==> src/rtl/mem_bus_arbiter.sv <==
// mem_bus_arbiter
//   Shares the single processor-side memory port between the data-side
//   requester (port D, loads/stores) and the fetch-side requester (port I).
//   One command is granted per cycle. The owner of every outstanding load tag
//   is recorded so that returning data can be routed by mem2proc_tag.
//   A per-port squash kills that port's outstanding loads so that their data
//   is dropped on return.
//
// Handshake: a requester raises x_cmd (valid) together with x_addr/x_data/x_size.
//   It holds all of them stable until x_ack is seen high in a cycle. x_ack is
//   high in the same cycle that memory answers with a nonzero
//   mem2proc_response while that port drives proc2mem_*. Once a port has been
//   driven and not yet accepted, it keeps the bus until it is accepted or
//   drops x_cmd to BUS_NONE.
//
// Ports
//   clock, reset_n            clock, asynchronous active-low reset
//   d_cmd/d_addr/d_data/d_size  D request (BUS_NONE/BUS_LOAD/BUS_STORE)
//   d_ack                      D command accepted this cycle
//   d_data_valid, d_rdata      D load data returning this cycle
//   d_squash                   kill all D loads outstanding at this edge
//   i_*                        same set for the fetch port
//   proc2mem_*                 command/address/data/size to memory
//   mem2proc_response          nonzero = command accepted with this tag
//   mem2proc_data/_tag         returned data and its tag (tag 0 = none)
//   dbg_state                  arbiter FSM state
//   dbg_d_outstanding          D load tags in flight
//   dbg_i_outstanding          I load tags in flight
module mem_bus_arbiter #(
   parameter int XLEN            = 32,
   parameter int SIZE_W          = 2,
   parameter int MAX_WAIT        = 8,
   parameter int MAX_OUTSTANDING = 8
) (
   input  logic              clock,
   input  logic              reset_n,
   input  logic [1:0]        d_cmd,
   input  logic [XLEN-1:0]   d_addr,
   input  logic [63:0]       d_data,
   input  logic [SIZE_W-1:0] d_size,
   output logic              d_ack,
   output logic              d_data_valid,
   output logic [63:0]       d_rdata,
   input  logic              d_squash,
   input  logic [1:0]        i_cmd,
   input  logic [XLEN-1:0]   i_addr,
   input  logic [63:0]       i_data,
   input  logic [SIZE_W-1:0] i_size,
   output logic              i_ack,
   output logic              i_data_valid,
   output logic [63:0]       i_rdata,
   input  logic              i_squash,
   output logic [1:0]        proc2mem_command,
   output logic [XLEN-1:0]   proc2mem_addr,
   output logic [63:0]       proc2mem_data,
   output logic [SIZE_W-1:0] proc2mem_size,
   input  logic [3:0]        mem2proc_response,
   input  logic [63:0]       mem2proc_data,
   input  logic [3:0]        mem2proc_tag,
   output logic [1:0]        dbg_state,
   output logic [3:0]        dbg_d_outstanding,
   output logic [3:0]        dbg_i_outstanding
);

   localparam logic [1:0] BUS_NONE  = 2'd0;
   localparam logic [1:0] BUS_LOAD  = 2'd1;
   localparam logic [1:0] BUS_STORE = 2'd2;
   localparam logic [3:0] CAP       = 4'(MAX_OUTSTANDING);
   localparam logic [3:0] WAIT_MAX  = 4'(MAX_WAIT);

   typedef enum logic [1:0] {IDLE = 2'd0, HOLD_D = 2'd1, HOLD_I = 2'd2} state_t;

   state_t      state;
   logic [3:0]  i_wait;
   logic [3:0]  d_cnt, d_cnt_n;
   logic [3:0]  i_cnt, i_cnt_n;
   // Tag table, one bit per tag value; tag_owner is 1 for port I.
   logic [15:0] tag_valid, tag_owner, tag_live;
   logic [15:0] tag_valid_n, tag_owner_n, tag_live_n, squash_mask;

   logic d_req, i_req, d_elig, i_elig;
   logic sel_d, sel_i, accept, acc_load, ret_hit, ret_owner_i;

   // A port sitting at its load cap may still issue stores.
   assign d_req  = (d_cmd != BUS_NONE);
   assign i_req  = (i_cmd != BUS_NONE);
   assign d_elig = d_req && !((d_cmd == BUS_LOAD) && (d_cnt >= CAP));
   assign i_elig = i_req && !((i_cmd == BUS_LOAD) && (i_cnt >= CAP));

   // Port selection. A held port keeps the bus; otherwise D has priority
   // unless I has already lost MAX_WAIT times in a row.
   always_comb begin
      sel_d = 1'b0;
      sel_i = 1'b0;
      case (state)
         HOLD_D:  sel_d = d_req;
         HOLD_I:  sel_i = i_req;
         default: begin
            if (i_elig && (i_wait == WAIT_MAX)) sel_i = 1'b1;
            else if (d_elig)                    sel_d = 1'b1;
            else if (i_elig)                    sel_i = 1'b1;
         end
      endcase
      // Outputs read as zero for the whole time reset is asserted.
      if (!reset_n) begin
         sel_d = 1'b0;
         sel_i = 1'b0;
      end
   end

   always_comb begin
      proc2mem_command = BUS_NONE;
      proc2mem_addr    = '0;
      proc2mem_data    = '0;
      proc2mem_size    = '0;
      if (sel_d) begin
         proc2mem_command = d_cmd;
         proc2mem_addr    = d_addr;
         proc2mem_data    = d_data;
         proc2mem_size    = d_size;
      end else if (sel_i) begin
         proc2mem_command = i_cmd;
         proc2mem_addr    = i_addr;
         proc2mem_data    = i_data;
         proc2mem_size    = i_size;
      end
   end

   assign accept   = (sel_d || sel_i) && (mem2proc_response != 4'd0);
   assign acc_load = accept && (proc2mem_command == BUS_LOAD);
   assign d_ack    = accept && sel_d;
   assign i_ack    = accept && sel_i;

   // Return path: only tags that are still recorded produce anything, and only
   // live ones reach the requester.
   assign ret_hit      = reset_n && (mem2proc_tag != 4'd0) && tag_valid[mem2proc_tag];
   assign ret_owner_i  = tag_owner[mem2proc_tag];
   assign d_data_valid = ret_hit && !ret_owner_i && tag_live[mem2proc_tag];
   assign i_data_valid = ret_hit &&  ret_owner_i && tag_live[mem2proc_tag];
   assign d_rdata      = d_data_valid ? mem2proc_data : 64'd0;
   assign i_rdata      = i_data_valid ? mem2proc_data : 64'd0;

   // Next tag table: squash first, then the return clears its entry, then a new
   // accept writes its entry so that reuse of the same tag in one cycle keeps
   // the new load.
   always_comb begin
      squash_mask = tag_valid & ((d_squash ? ~tag_owner : 16'h0) |
                                 (i_squash ?  tag_owner : 16'h0));
      tag_valid_n = tag_valid;
      tag_owner_n = tag_owner;
      tag_live_n  = tag_live & ~squash_mask;
      if (ret_hit) tag_valid_n[mem2proc_tag] = 1'b0;
      if (acc_load) begin
         tag_valid_n[mem2proc_response] = 1'b1;
         tag_owner_n[mem2proc_response] = sel_i;
         tag_live_n[mem2proc_response]  = sel_i ? !i_squash : !d_squash;
      end
   end

   always_comb begin
      d_cnt_n = d_cnt;
      i_cnt_n = i_cnt;
      if (acc_load && sel_d) d_cnt_n = d_cnt_n + 4'd1;
      if (acc_load && sel_i) i_cnt_n = i_cnt_n + 4'd1;
      if (ret_hit && !ret_owner_i && (d_cnt != 4'd0)) d_cnt_n = d_cnt_n - 4'd1;
      if (ret_hit &&  ret_owner_i && (i_cnt != 4'd0)) i_cnt_n = i_cnt_n - 4'd1;
   end

   always_ff @(posedge clock or negedge reset_n) begin
      if (!reset_n) begin
         state     <= IDLE;
         i_wait    <= 4'd0;
         d_cnt     <= 4'd0;
         i_cnt     <= 4'd0;
         tag_valid <= 16'h0;
         tag_owner <= 16'h0;
         tag_live  <= 16'h0;
      end else begin
         if (sel_d && !accept)      state <= HOLD_D;
         else if (sel_i && !accept) state <= HOLD_I;
         else                       state <= IDLE;

         // Starvation counter: counts cycles I was ready but lost the bus.
         if (i_ack || !i_req)                                  i_wait <= 4'd0;
         else if (i_elig && !sel_i && (i_wait != WAIT_MAX))    i_wait <= i_wait + 4'd1;

         d_cnt     <= d_cnt_n;
         i_cnt     <= i_cnt_n;
         tag_valid <= tag_valid_n;
         tag_owner <= tag_owner_n;
         tag_live  <= tag_live_n;
      end
   end

   assign dbg_state         = state;
   assign dbg_d_outstanding = d_cnt;
   assign dbg_i_outstanding = i_cnt;

endmodule

==> config.mk <==
export PLATFORM = asap7
export DESIGN_NAME = mem_bus_arbiter
export DESIGN_NICKNAME = d
export VERILOG_FILES = /design/src/rtl/mem_bus_arbiter.sv
export SDC_FILE = /design/constraint.sdc
export NUM_CORES = 1
export LEC_CHECK = 0
export BUFFER_PORTS_ARGS = -buffer_cell BUFx2_ASAP7_75t_R
export CAP_MARGIN = 40
export CORE_ASPECT_RATIO = 0.75
export CORE_MARGIN = 3
export CORE_UTILIZATION = 45
export CORNER = TC
export CTS_CLUSTER_SIZE = 28
export DETAILED_ROUTE_END_ITERATION = 12
export PLACE_DENSITY = 0.89
export SLEW_MARGIN = 20
export SYNTH_ARGS = -nofsm -noshare
export SYNTH_HDL_FRONTEND = slang
export SYNTH_SLANG_ARGS = --single-unit
export TNS_END_PERCENT = 100
==> constraint.sdc <==
# times in ps, capacitances in fF
create_clock -name clock -period 930 [get_ports clock]
set_clock_uncertainty 20 [all_clocks]
set_input_delay 186 -clock clock [delete_from_list [all_inputs] [get_ports clock]]
set_output_delay 186 -clock clock [all_outputs]
set_load 1 [all_outputs]
== Yosys cells after proc, flatten, opt, wreduce, memory -nomap -nowiden ==
Cells that the tools add are included.

* Bits of input ports: 276
* Output and inout bits: 242
* Register bits after elaboration: 62
* Word-level logic and storage cells: 120

* Muxes and demuxes: 45
* Bitwise logic cells: 8
* Eq/ne operators: 7
* Magnitude comparators: 6
* Reductions and logical operators: 42
* Add/subtract/negate cells: 5

{| class="wikitable"
|+ Operators with widths
! kind !! count
|-
| 64-bit 2-to-1 mux || 4
|-
| 16-bit 2-to-1 mux || 5
|-
| 32-bit 2-to-1 mux || 2
|-
| 16-bit AND || 3
|-
| 16-bit NOT || 3
|-
| 16-bit bitwise mux || 2
|-
| 16-bit OR || 2
|-
| 1-bit logical AND || 25
|-
| 4-bit 2-to-1 mux || 6
|-
| 4-bit nonzero test || 4
|-
| 1-bit 2-to-1 mux || 13
|-
| 4-bit by 1-bit adder with 4-bit output (second input constant) || 3
|-
| 1-bit binary-select mux with 4-bit select || 3
|-
| 2-bit 2-to-1 mux || 6
|-
| 4-bit by 5-bit less-than comparator with 1-bit output (second input constant) || 2
|-
| 1-bit demux with 4-bit select || 2
|-
| 2-bit by 1-bit == test with 1-bit output (second input constant) || 4
|-
| 4-bit by 1-bit >= comparator with 1-bit output (second input constant) || 2
|-
| 4-bit >= comparator (second input constant) || 2
|-
| 1-bit logical NOT || 8
|-
| 4-bit by 1-bit subtractor with 4-bit output (second input constant) || 2
|-
| 2-bit nonzero test || 3
|-
| 4-bit == test (second input constant) || 1
|-
| 4-bit != test (second input constant) || 1
|-
| other kinds (3) || 5
|}

== Longest topological paths before layout ==
* Word-level depth: 17
* Mapped depth: 12
* Gate-level depth less buffers: 8

== Least setup slack after synthesis ==
No wires, ideal clock.

* Kind: input to output
* Start: input mem2proc_tag[0]
* End: output i_rdata[10]
* Data arrival time: 477.7 ps
* Data required time: 724.0 ps
* Slack: 246.3 ps
* Buffers on the path: 5
* Cell stages on the path: 12
* Cells stage by stage: BUFx6f -> BUFx6f -> AND2x2 -> AOI21x1 -> OR3x1 -> AND5x1 -> OR2x2 -> BUFx6f -> AND4x2 -> BUFx6f -> BUFx6f -> AND3x2

* Longest elaborated chain between the ends: 6
* Elaborated cells on any way between the ends: 12
* Classes of those cells: mux (7); reduce/logical (5)

{| class="wikitable"
|+ Ends and longest elaborated chain
! element !! line !! text
|-
| from (decl) || 59 || <nowiki>input logic [3:0] mem2proc_tag,</nowiki>
|-
| 1-bit binary-select mux with 4-bit select / 4-bit nonzero test (equally long branches) || 136 || <nowiki>assign ret_hit = reset_n && (mem2proc_tag != 4'd0) && tag_valid[mem2proc_tag];</nowiki>
|-
| 1-bit 2-to-1 mux (not written as such) / 1-bit logical AND (equally long branches) || 136 ||
|-
| 1-bit logical AND || 136 ||
|-
| 1-bit logical AND || 139 || <nowiki>assign i_data_valid = ret_hit && ret_owner_i && tag_live[mem2proc_tag];</nowiki>
|-
| 1-bit logical AND * || 139 ||
|-
| 64-bit 2-to-1 mux * || 141 || <nowiki>assign i_rdata = i_data_valid ? mem2proc_data : 64'd0;</nowiki>
|-
| to (decl) || 51 || <nowiki>output logic [63:0] i_rdata,</nowiki>
|}

Every way passes the cells marked *; elsewhere a longest branch is shown, timed or not. The select of a mux whose other input is x is not followed.

== Worst setup path after layout ==
* Start: input mem2proc_tag[0]
* End: output i_rdata[50]

The elaborated chain is that of the path after synthesis.

==> qor.yml <==
status: "complete, no violations"
final_common_cell: "BUFx2"
gp_congestion: 0.629
cp-start-kind: "input port"
viasPerCell: 8.17
place_hpwl_um: 4450
route.detailed.drc: 0
period_share_pct: 89.6
endpoint_kind: "output pin"
syn_avg_cell_area_um2: 0.118
timing.hold.worst.class: "reg2reg"
wl_per_cell_um: 3.85
syn-instance-count: 732
fin_crit_ps: 833
worst_pin_slew_ps: 221
drt-pass1-iter-count: 6
grtUsageTotal_pct: 14.5
timing.slew.headroom_pct: 31.1
vias: 10929
reg2reg_depth: 8
wirelength_um: 5150
instances_no_fill: 1337
cts_setup_buffers: 0
multi_input_area_um2: 54.0
hold_viol_final: 0
regArea_um2: 22.7
cts.sinks: 60
rows: 43
drtIter0Drc: 534
synthDistinctLibCells: 40
fillers: 1080
cts_resized: 0
slew_violations: 0
crit_path_max_fanout: 130
ys_async_sr_fraction_pct: 100
dp.cells: 1319
rrSetupSlack_ps: 391
grt_start_max_net_pins: 131
tns_ps: 0
ir_drop_mv: 1.25
postPlaceCellArea_um2: 123
io_pins: 518
whs_path_depth: 1
postCtsHoldBufs: 0
stdcell_area_um2: 125
die_h_um: 18.0
min_from: "tag_live[0]$_DFF_PN0_"
clockBufferDepth: 2
grt_pass1_wl_um: 6730
core-area_um2: 186
area_growth_pct: 44.9
dieArea_um2: 397
final_util_pct: 67.6
nets: 1522
setup_ws_ps: 96.9
io_buffer_count: 517
drive_gt1_share_pct: 53.1
fmax_ghz: 1.20
setup_viol: 0
netlist_area_um2: 86.6
min_to: "tag_live[0]$_DFF_PN0_"
initial_core_util_pct: 46.7
yosys.area.top_type_share_pct: 26.3
root_buffer: "BUFx4"
dpl_worst_slack_ps: 132
grt_pass1_vias: 9166
yosysSeqAreaShare_pct: 26.3
synth_top_area_cell: "DFFASRHQNx1"
die_w_um: 22.0
cts_buffers: 9
ys_warn_count: 1
htreeDepth: 3
antennaDiodeCount: 0
drv_cap: 0
worstSetupPathType: "in2out"
final_cell_mix: "BUFx2, AND3x1, AO32x1, NAND2x1"
crit_required_ps: 724
yosys-top-cells-area: "DFFASRHQNx1, AND3x1, AO32x1, NAND2x1, BUFx2"
clk_latency_ps: 63
globalRouteOverflowTotal: 0
power_density_nw_per_um2: 3000
rr_startpoint: "dbg_i_outstanding[3]$_DFF_PN0_"
ys_ff_latch: 60
timing.rr.end: "tag_live[15]$_DFF_PN0_"
clk_pin_slew_worst_paths_ps: 21
p_leak_nw: 108
critPathArrivalTime_ps: 627
cts_tree: "built"
ys.flop_type: "DFFASRHQNx1"
rsz0062_at_grt: "false"
ant_nets: 0
registers in the layout, indices dropped and copies added (netlist names):
register and count:
i_wait 4, tag_valid 15, tag_owner 15, dbg_i_outstanding 4, tag_live 16, dbg_state 2
dbg_d_outstanding 4
worst max-delay path, stage by stage:
cell and delay, ps:
BUFx2 39, BUFx3 48, NAND2x1 21, OA211x2 28, OR3x1 16, AND4x1 38
OR2x2 35, AND4x2 40, BUFx6f 46, AND3x1 44, BUFx2 23
power breakdown:
| group | switching (mW) | internal (mW) | leakage (nW) | total, mW |
|---|---|---|---|---|
| combinational | 0.0943 | 0.0988 | 95.6 | 0.193 |
| clock | 0.0288 | 0.0403 | 2.71 | 0.0691 |
| sequential | 0.0254 | 0.0883 | 10.2 | 0.114 |
routing by layer:
metal / track usage (%) / vias up / wire length [um]
M5: 13.2 / 8 / 850
M1: - / 3719 / -
M7: 0 / - / 0
M2: 24.0 / 5343 / 1270
M3: 20.9 / 1450 / 1730
M6: 0.212 / 0 / 9
M4: 15.6 / 409 / 1290
Yosys cell counts, types with 5 or more instances:
| cell | number |
|---|---|
| AND2x2 | 26 |
| NOR2x1 | 6 |
| AND4x1 | 8 |
| DFFASRHQNx1 | 60 |
| BUFx6f | 15 |
| OR4x1 | 7 |
| OA21x2 | 32 |
| AND3x2 | 11 |
| NAND2x1 | 68 |
| BUFx2 | 60 |
| OA211x2 | 23 |
| XNOR2x2 | 12 |
| OR5x1 | 5 |
| AO32x1 | 102 |
| INVx1 | 54 |
| OR3x1 | 11 |
| AO21x1 | 43 |
| AND3x1 | 142 |
| BUFx3 | 5 |
cells by family (layout without fill, tap and decap cells):
group           after synthesis  after routing  share of synthesized area [%]
compound gates              223            223                           28.8
xor+xnor                     13             13                           2.41
buf+inv                     139            599                           11.4
simple gates                296            296                           31.1
other cells                   1             60                         0.0505
flops                        60             60                           26.3
how the worst max path moves through the flow:
stage / slack, ps / startpoint / end / depth (start not counted)
floorplan: 246 / mem2proc_tag[0] / i_rdata[10] / 12
global placement: 140 / mem2proc_tag[0] / i_rdata[8] / 11
detailed placement: 132 / mem2proc_tag[0] / i_rdata[50] / 11
CTS: 130 / mem2proc_tag[0] / i_rdata[50] / 11
global route: 107 / mem2proc_tag[0] / i_rdata[7] / 11
finish: 97 / mem2proc_tag[0] / i_rdata[50] / 11
final cells by class:
cell class	instances	area share [%]
multi-input cells	532	43.0
repair buffers	525	31.0
flip-flops and latches	60	18.1
tie cells	60	2.09
inverters	58	2.08
well taps	86	2.00
clock buffers	15	1.58
clock inverters	1	0.0697
per-stage QoR:
stage / hold slack, ps / power (mW)
finish: 31.5 / 0.376
global route: 34.6 / 0.388
CTS: 31.7 / 0.373
detailed placement: 31.6 / 0.305
global placement: 31.6 / 0.302
floorplan: 28.2 / 0.238
(Power assumes the default switching activity.)
